File: src/rtl/rv32_muldiv_pkg.sv
// Shared encodings for the RV32M execute unit: funct3 op codes, FSM states,
// divide special-case constants and the multiply product helper.
package rv32_muldiv_pkg;

  localparam logic [2:0] OP_MUL    = 3'd0;
  localparam logic [2:0] OP_MULH   = 3'd1;
  localparam logic [2:0] OP_MULHSU = 3'd2;
  localparam logic [2:0] OP_MULHU  = 3'd3;
  localparam logic [2:0] OP_DIV    = 3'd4;
  localparam logic [2:0] OP_DIVU   = 3'd5;
  localparam logic [2:0] OP_REM    = 3'd6;
  localparam logic [2:0] OP_REMU   = 3'd7;

  localparam logic [31:0] DIV0_QUO = 32'hFFFF_FFFF;
  localparam logic [31:0] OVF_QUO  = 32'h8000_0000;

  typedef enum logic [1:0] {
    ST_IDLE = 2'd0,
    ST_MUL  = 2'd1,
    ST_DIV  = 2'd2,
    ST_DONE = 2'd3
  } state_t;

  // 33x33 signed product; only the low 64 bits are ever needed.
  function automatic logic [31:0] mul_result(input logic [2:0] op,
                                             input logic [31:0] a,
                                             input logic [31:0] b);
    logic signed [32:0] sa;
    logic signed [32:0] sb;
    logic signed [63:0] p;
    sa = {(op != OP_MULHU) & a[31], a};
    sb = {(op == OP_MULH)  & b[31], b};
    p  = 64'(sa) * 64'(sb);
    return (op == OP_MUL) ? p[31:0] : p[63:32];
  endfunction

endpackage

File: src/rtl/rv32_divider.sv
// Iterative restoring divider on unsigned magnitudes; retires DIV_BITS
// quotient bits per clock and pulses done_o after the last iteration.
module rv32_divider #(
  parameter int DIV_BITS = 1
) (
  input  logic        clk,
  input  logic        reset_,
  input  logic        start_i,
  input  logic        kill_i,
  input  logic [31:0] dividend_i,
  input  logic [31:0] divisor_i,
  output logic [31:0] quotient_o,
  output logic [31:0] remainder_o,
  output logic        done_o
);
  localparam int ITERS = 32 / DIV_BITS;
  localparam int CW    = $clog2(ITERS + 1);

  logic [31:0]   rem_q, rem_d;
  logic [31:0]   quo_q, quo_d;
  logic [31:0]   dvs_q;
  logic [CW-1:0] cnt_q;
  logic          done_q;

  always_comb begin
    logic [32:0] trial;
    trial = '0;
    rem_d = rem_q;
    quo_d = quo_q;
    for (int i = 0; i < DIV_BITS; i++) begin
      trial = {rem_d, quo_d[31]};
      quo_d = {quo_d[30:0], 1'b0};
      if (trial >= {1'b0, dvs_q}) begin
        trial    = trial - {1'b0, dvs_q};
        quo_d[0] = 1'b1;
      end
      rem_d = trial[31:0];
    end
  end

  always_ff @(posedge clk) begin
    if (!reset_) begin
      rem_q  <= '0;
      quo_q  <= '0;
      dvs_q  <= '0;
      cnt_q  <= '0;
      done_q <= 1'b0;
    end else if (kill_i) begin
      cnt_q  <= '0;
      done_q <= 1'b0;
    end else if (start_i) begin
      rem_q  <= '0;
      quo_q  <= dividend_i;
      dvs_q  <= divisor_i;
      cnt_q  <= CW'(ITERS);
      done_q <= 1'b0;
    end else if (cnt_q != '0) begin
      rem_q  <= rem_d;
      quo_q  <= quo_d;
      cnt_q  <= cnt_q - CW'(1);
      done_q <= (cnt_q == CW'(1));
    end else begin
      done_q <= 1'b0;
    end
  end

  assign quotient_o  = quo_q;
  assign remainder_o = rem_q;
  assign done_o      = done_q;
endmodule

File: src/rtl/rv32_muldiv.sv
// RV32M execute unit: pipelined multiply, iterative divide, one op in flight,
// registered result held in DONE while the hazard unit stalls.
module rv32_muldiv
  import rv32_muldiv_pkg::*;
#(
  parameter int MUL_LATENCY   = 2,
  parameter int DIV_BITS      = 1,
  parameter int EARLY_DIV_OUT = 1
) (
  input  logic        clk,
  input  logic        reset_,
  input  logic        stall_in,
  input  logic        flush_in,
  input  logic        valid_in,
  input  logic [2:0]  op_in,
  input  logic [31:0] rs1_value_in,
  input  logic [31:0] rs2_value_in,
  input  logic [4:0]  rd_in,
  output logic        busy_out,
  output logic        valid_out,
  output logic [4:0]  rd_out,
  output logic [31:0] result_out
);
  localparam int NP = (MUL_LATENCY > 1) ? MUL_LATENCY - 1 : 1;

  state_t                 state_q;
  logic [2:0]             op_q;
  logic [31:0]            a_q, b_q;
  logic [4:0]             rd_q, rd_out_q;
  logic                   qneg_q, rneg_q, divz_q, ovf_q;
  logic [MUL_LATENCY-1:0] mul_vld_q;
  logic [NP-1:0][31:0]    prod_q;
  logic                   valid_q;
  logic [31:0]            result_q;

  logic        accept, in_div, in_uns, s1, s2, divz_in, ovf_in, div_start;
  logic [31:0] mag1, mag2, mul_sel, mul_fin;
  logic [31:0] dq, dr, quo, rem, div_res;
  logic        div_done, div_fin;

  assign accept  = valid_in && !stall_in && !flush_in &&
                   (state_q == ST_IDLE || state_q == ST_DONE);
  assign in_div  = (op_in >= OP_DIV);
  assign in_uns  = (op_in == OP_DIVU) || (op_in == OP_REMU);
  assign s1      = !in_uns && rs1_value_in[31];
  assign s2      = !in_uns && rs2_value_in[31];
  assign mag1    = s1 ? -rs1_value_in : rs1_value_in;
  assign mag2    = s2 ? -rs2_value_in : rs2_value_in;
  assign divz_in = (rs2_value_in == '0);
  assign ovf_in  = !in_uns && rs1_value_in == OVF_QUO && rs2_value_in == DIV0_QUO;
  // Special cases skip the iteration entirely when the early exit is enabled.
  assign div_start = accept && in_div && !((EARLY_DIV_OUT != 0) && (divz_in || ovf_in));

  rv32_divider #(.DIV_BITS(DIV_BITS)) u_div (
    .clk        (clk),
    .reset_     (reset_),
    .start_i    (div_start),
    .kill_i     (flush_in),
    .dividend_i (mag1),
    .divisor_i  (mag2),
    .quotient_o (dq),
    .remainder_o(dr),
    .done_o     (div_done)
  );

  assign mul_sel = mul_result(op_q, a_q, b_q);
  assign mul_fin = (MUL_LATENCY == 1) ? mul_sel : prod_q[NP-1];

  generate
    if (MUL_LATENCY > 1) begin : g_pipe
      always_ff @(posedge clk) begin
        if (!reset_) begin
          prod_q <= '0;
        end else begin
          prod_q[0] <= mul_sel;
          for (int i = 1; i < NP; i++) prod_q[i] <= prod_q[i-1];
        end
      end
    end else begin : g_nopipe
      assign prod_q = '0;
    end
  endgenerate

  always_comb begin
    quo = qneg_q ? -dq : dq;
    rem = rneg_q ? -dr : dr;
    if (divz_q) begin
      quo = DIV0_QUO;
      rem = a_q;
    end else if (ovf_q) begin
      quo = OVF_QUO;
      rem = '0;
    end
    div_res = op_q[1] ? rem : quo;
  end

  assign div_fin = ((EARLY_DIV_OUT != 0) && (divz_q || ovf_q)) || div_done;

  always_ff @(posedge clk) begin
    if (!reset_) begin
      state_q   <= ST_IDLE;
      op_q      <= '0;
      a_q       <= '0;
      b_q       <= '0;
      rd_q      <= '0;
      qneg_q    <= 1'b0;
      rneg_q    <= 1'b0;
      divz_q    <= 1'b0;
      ovf_q     <= 1'b0;
      mul_vld_q <= '0;
      valid_q   <= 1'b0;
      rd_out_q  <= '0;
      result_q  <= '0;
    end else if (flush_in) begin
      state_q   <= ST_IDLE;
      valid_q   <= 1'b0;
      mul_vld_q <= '0;
    end else begin
      mul_vld_q <= mul_vld_q << 1;
      case (state_q)
        ST_IDLE, ST_DONE: begin
          if (!(state_q == ST_DONE && stall_in)) begin
            valid_q <= 1'b0;
            state_q <= ST_IDLE;
            if (accept) begin
              op_q      <= op_in;
              a_q       <= rs1_value_in;
              b_q       <= rs2_value_in;
              rd_q      <= rd_in;
              qneg_q    <= s1 ^ s2;
              rneg_q    <= s1;
              divz_q    <= in_div && divz_in;
              ovf_q     <= in_div && ovf_in;
              state_q   <= in_div ? ST_DIV : ST_MUL;
              mul_vld_q <= in_div ? '0 : MUL_LATENCY'(1);
            end
          end
        end
        ST_MUL: begin
          if (mul_vld_q[MUL_LATENCY-1]) begin
            result_q <= mul_fin;
            rd_out_q <= rd_q;
            valid_q  <= 1'b1;
            state_q  <= ST_DONE;
          end
        end
        ST_DIV: begin
          if (div_fin) begin
            result_q <= div_res;
            rd_out_q <= rd_q;
            valid_q  <= 1'b1;
            state_q  <= ST_DONE;
          end
        end
        default: state_q <= ST_IDLE;
      endcase
    end
  end

  assign busy_out   = (state_q == ST_MUL) || (state_q == ST_DIV) ||
                      (state_q == ST_DONE && stall_in);
  assign valid_out  = valid_q;
  assign rd_out     = rd_out_q;
  assign result_out = result_q;
endmodule

File: config.mk
export PLATFORM = asap7
export DESIGN_NAME = rv32_muldiv
export DESIGN_NICKNAME = d
export VERILOG_FILES = /design/src/rtl/rv32_muldiv_pkg.sv /design/src/rtl/rv32_divider.sv /design/src/rtl/rv32_muldiv.sv
export SDC_FILE = /design/constraint.sdc
export NUM_CORES = 2
export LEC_CHECK = 0
export BUFFER_PORTS_ARGS = -buffer_cell BUFx3_ASAP7_75t_R
export CAP_MARGIN = 20
export CORE_AREA = 1 1 51.8 52
export CORNER = TC
export CTS_CLUSTER_SIZE = 30
export DETAILED_ROUTE_END_ITERATION = 8
export DIE_AREA = 0 0 52.8 53
export PLACE_DENSITY = 0.57
export SYNTH_ARGS = -nofsm -noshare
export SYNTH_HDL_FRONTEND = slang
export SYNTH_SLANG_ARGS = --single-unit
File: constraint.sdc
# times in ps, capacitances in fF
create_clock -name clk -period 3420 [get_ports clk]
set_clock_uncertainty 15 [all_clocks]
set_input_delay 171 -clock clk [delete_from_list [all_inputs] [get_ports clk]]
set_output_delay 171 -clock clk [all_outputs]
set_load 1 [all_outputs]
== After elaboration in Yosys (flattened, before gate mapping) ==
Index checks and enable logic that the tools add are counted.
W data, S select, Z words.

* Flip-flop bits (word level): 253
* Input port bits: 77
* Output and inout bits: 39
* Logic and storage cells: 129

* $add $sub $neg: 6
* $mul: 1
* Magnitude comparators: 2
* Equality and inequality tests: 13
* Mux-type cells: 38
* Bitwise operators: 9
* Reduce and logical (&&, ||, !) cells: 39

{| class="wikitable"
|+ Operator list
! operator !! count
|-
| $mux W32 || 17
|-
| $neg A32 Y32 || 4
|-
| $eq A32 B32 Y1 const B || 2
|-
| $mul A33 B33 Y64 || 1
|-
| $pmux W32 S2 || 1
|-
| $ge A33 B32 Y1 || 1
|-
| $logic_not A32 Y1 || 1
|-
| $sub A32 B32 Y32 || 1
|-
| $mux W2 || 8
|-
| $logic_and A1 B1 Y1 || 12
|-
| $mux W6 || 2
|-
| $mux W5 || 2
|-
| $pmux W5 S2 || 1
|-
| $reduce_and A4 Y1 || 2
|-
| $logic_or A1 B1 Y1 || 7
|-
| $eq A3 B3 Y1 const B || 2
|-
| $eq A6 B1 Y1 const B || 1
|-
| $ne A2 B2 Y1 const B || 3
|-
| $not A1 Y1 || 6
|-
| $pmux W2 S3 || 1
|-
| $reduce_bool A6 Y1 || 1
|-
| $sub A6 B1 Y6 const B || 1
|-
| $mux W1 || 5
|-
| $reduce_or A5 Y1 || 1
|-
| other kinds (17) || 25
|}

== Logic depth before layout (Yosys ltp) ==
* Word-level depth: 10
* Mapped depth: 38
* Depth with buffers taken out: 34

== Cells and area by module ==
A second synthesis with hierarchy kept.

* Cell total of the unflattened synthesis: 7293
* Area total of the unflattened synthesis: 781.561 µm²

{| class="wikitable"
|+ Modules (own cells, without submodules)
! module !! instances !! cells each !! area an instance (µm²) !! sequential area each (µm²)
|-
| rv32_muldiv || 1 || 6445 || 676.395 || 43.740
|-
| rv32_divider || 1 || 848 || 105.166 || 30.035
|}

== Least setup slack after synthesis ==
Ideal clock, no wire load.

* Path kind: register to register
* Start: register a_q[1]
* End: register prod_q, in the netlist mul_fin[26]
* Library setup time: 18.0 ps
* Arrival time: 1226.8 ps
* Required time: 3387.0 ps
* Setup slack: 2160.2 ps
* Stages on the path, launching flop included: 39
* Path buffers: 4
* Period minus slack after synthesis: 1259.8 ps
* Cell sequence: DFFHQNx1 BUFx2 BUFx2 BUFx2 BUFx2 NOR2x1 FAx1 INVx1 FAx1 INVx1 FAx1 OR3x1 AO21x1 OA21x2 OA21x2 XNOR2x2 XNOR2x2 OR3x1 [... 3 more ...] INVx1 FAx1 INVx1 FAx1 INVx1 MAJx2 MAJx2 OA21x2 OR4x1 AO22x1 OA211x2 OA21x2 OA21x2 OA31x2 OA211x2 OA21x2 XNOR2x2 OA21x2

* Cells in the longest elaborated chain, start to end: 2

{| class="wikitable"
|+ RTL lines
! what !! RTL line !! source
|-
| start, declared || rv32_muldiv.sv:28 || <nowiki>logic [31:0] a_q, b_q;</nowiki>
|-
| start signal, assigned || rv32_muldiv.sv:127 || <nowiki>a_q <= rs1_value_in;</nowiki>
|-
| $mul A33 B33 Y64 || rv32_muldiv_pkg.sv:33 || <nowiki>p = 64'(sa) * 64'(sb);</nowiki>
|-
| $mux W32 || rv32_muldiv_pkg.sv:34 || <nowiki>return (op == OP_MUL) ? p[31:0] : p[63:32];</nowiki>
|-
| end, declared || rv32_muldiv.sv:32 || <nowiki>logic [NP-1:0][31:0] prod_q;</nowiki>
|}

No other way between the ends.
A chain may end at the register's enable or synchronous reset.

== Worst setup path in the final report ==
* Start: register b_q[1]
* End: register prod_q, in the netlist mul_fin[31]

* Cells in the longest elaborated chain, start to end: 2

{| class="wikitable"
|+ RTL lines
! what !! RTL line !! source
|-
| start, declared || rv32_muldiv.sv:28 ||
|-
| start signal, assigned || rv32_muldiv.sv:128 || <nowiki>b_q <= rs2_value_in;</nowiki>
|-
| $mul A33 B33 Y64 || rv32_muldiv_pkg.sv:33 ||
|-
| $mux W32 || rv32_muldiv_pkg.sv:34 ||
|}

No other way between the ends.

==> metrics.csv <==
metric,value,unit
CTS Sinks,253,
Main synth FF type,DFFHQNx1,
die width,52.8,µm
GRT Total Usage,8.80,%
Antenna Cells,0,
largest net degree at the start of global routing,112,
setup ws final,2068,ps
dpl ws,2080,ps
Crit Path Class,register to register,
IO Port Bufs,115,
Post-CTS Resized,0,
Final period util,39.5,%
Worst-Margin Slew,272,ps
R2R cell count,30,
Hold Slack,40.5,ps
unrepaired setup endpoints after global routing,no,
delay of the slowest cell on the worst path,134,ps
root buffer cell,BUFx16f,
row cnt,188,
"area leader, netlist",FAx1,
pwr dens,992,nW/µm²
area of the multi-input gates,577,µm²
CTS tree,built,
worst skew pair latency,79,ps
post-synth top area share,27.9,%
Mapped Cells,7157,
final hold vios,0,
layer with the highest usage,M2,
simple-gate portion of the synthesized area,23.2,%
post-synthesis sequential area ratio,9.58,%
"FFs w/ async S/R, synth",0,%
"Cell Area, Synth",770,µm²
fill count,12200,
slowest library cell on the worst path,FAx1,
TNS Setup,0,ps
clock-pin slew on the worst setup and hold paths,17,ps
M2 wire length,7490,µm
final setup fails,0,
NumNets Final,8082,
cts hold-fix bufs,0,
core area,2580,µm²
"Slew Viols, Final",0,
Synth Area per Inst,0.108,µm²
Adder-Cell Fraction of Synth Area,29.9,%
"IR drop worst, VDD",959,µV
clock buffer depth,3,
fin crit period,1352,ps
Worst Setup End Kind,register,
WL M4,2010,µm
P_leak,754,nW
Max Cap Viol,0,
Max Fanout on Critical Path,36,
TritonCTS Buffers,16,
Routed WL,20400,µm
startpoint types,register,
fraction of layout cells with a size suffix above 1,25.0,%
drt via density,7.15,
Seq cells post-synth,253,
Netlist cell types,38,
Ports,116,
Placer Congestion,0.603,
run status,completed,
DRC,0,
Worst slew margin,15.1,%
Synthesized Nets,8288,
Compound-Gate Fraction of Synth Area,10.7,%
WL M3,10500,µm
Detailed Routing Iterations Pass 1,6,
GR Util M2,20.8,%
DIE HEIGHT,53,µm
largest cells by area after synthesis,"FAx1 (28%), NOR2x1 (12%), INVx1 (11%)",
grt ovf,0,
M4 usage,1.62,%
XOR/XNOR share of the synthesized area,11.2,%
Iter 0 DRT Violations,1105,
Worst EP arrival,1399,ps
Hold Crit Class,register to register,
Initial Util,29.9,%
top post-synthesis cells by count,"INVx1 (2,012), NOR2x1 (1,097), FAx1 (1,054)",
DP Wirelength,16200,µm
Worst EP required,3467,ps
routed vias,53800,
ANT nets after route,0,
Worst Hold Depth,2,
warnings from Yosys,1,
Achievable Freq,0.740,GHz
total die area,2800,µm²
first-pass GRT wire length,30700,µm
WL/cell,2.71,µm
H-tree depth,1,
Storage cell area,74.7,µm²
Post-CTS Setup Bufs,0,
"Area growth, synth to finish",1.73,%
"count leader, synth",INVx1,
GRT M3 Usage,18.9,%
largest family of logic cells by synthesized area,adder cells,
number of global-route vias before repair,52100,
path summary, 6_finish.rpt:
check                          startpoint                 endpoint  slack, ps
setup / recovery      b_q[1]$_SDFFE_PN0P_   mul_fin[31]$_SDFF_PN0_       2068
hold / removal    mul_vld_q[0]$_SDFF_PP0_  mul_vld_q[1]$_SDFF_PP0_         41
setup reg to reg      b_q[1]$_SDFFE_PN0P_   mul_fin[31]$_SDFF_PN0_       2068
hold reg to reg   mul_vld_q[0]$_SDFF_PP0_  mul_vld_q[1]$_SDFF_PP0_         41
worst max-delay path: cells and delay by family (launching register included):
family          cells  cell delay [ps]
buf+inv             7              288
fa+ha+maj          11              562
xor+xnor            4              182
simple gates        2               65
compound gates      6              142
flops               1               55
kinds of logic after synthesis:
| group | Yosys count |
|---|---|
| buffers and inverters | 2439 |
| AND/OR/NAND/NOR | 2020 |
| adder cells (fa/ha/maj) | 1169 |
| AO/OA/AOI/OAI | 738 |
| XOR/XNOR | 538 |
| flip-flops | 253 |
cell type report:
class	instances	area share [%]
clock buffer	25	1.03
timing repair buffer	203	2.36
clock inverter	3	0.0633
inverter	2012	11.2
multi-input combinational	4465	73.7
sequential	253	9.53
tap	566	2.11
sequential cells by signal, summed over array words and instances (netlist names), 2 cells and up:
| signal | cells |
|---|---|
| op_q | 3 |
| a_q | 32 |
| u_div.remainder_o | 32 |
| u_div.cnt_q | 6 |
| result_out | 32 |
| state_q | 2 |
| mul_fin | 32 |
| u_div.dvs_q | 32 |
| rd_q | 5 |
| u_div.quotient_o | 32 |
| rd_out | 5 |
| b_q | 32 |
| mul_vld_q | 2 |
per-stage QoR:
stage / area, µm² / power, mW / util, % / instances
finish: 784 / 0.777 / 30.4 / 7527
global route: 784 / 0.804 / 30.4 / 7527
CTS: 784 / 0.776 / 30.4 / 7527
detailed placement: 775 / 0.690 / 30.1 / 7499
global placement: 775 / 0.687 / 30.1 / 7499
floorplan: 770 / 0.638 / - / 7157
power breakdown:
| part | internal, mW | switching (mW) |
|---|---|---|
| clock network | 0.0527 | 0.0341 |
| registers | 0.112 | 0.0285 |
| logic | 0.282 | 0.267 |
placed cells by master, fill, tap and decap left out, types with 35 or more instances in the layout:
cell type | netlist | routed
AND2x2 | 179 | 179
AND3x1 | 90 | 90
AO21x1 | 153 | 152
AO22x1 | 35 | 35
BUFx3 | 6 | 190
DFFHQNx1 | 253 | 189
DFFHQNx2 | 0 | 64
FAx1 | 1054 | 1054
INVx1 | 2012 | 2012
MAJx2 | 115 | 115
NAND2x1 | 255 | 255
NOR2x1 | 1097 | 1097
OA211x2 | 206 | 206
OA21x2 | 193 | 193
OAI21x1 | 50 | 50
OR2x2 | 197 | 197
OR3x1 | 122 | 122
XNOR2x2 | 349 | 349
XOR2x2 | 189 | 189
layer usage:
metal,vias up,share of wire (%)
M4,217,9.8
M5,0,2.2
M7,-,0
M3,3276,51
M6,0,0
M1,18100,-
M2,32200,37
Note: power is estimated with default switching activity, not from simulation.
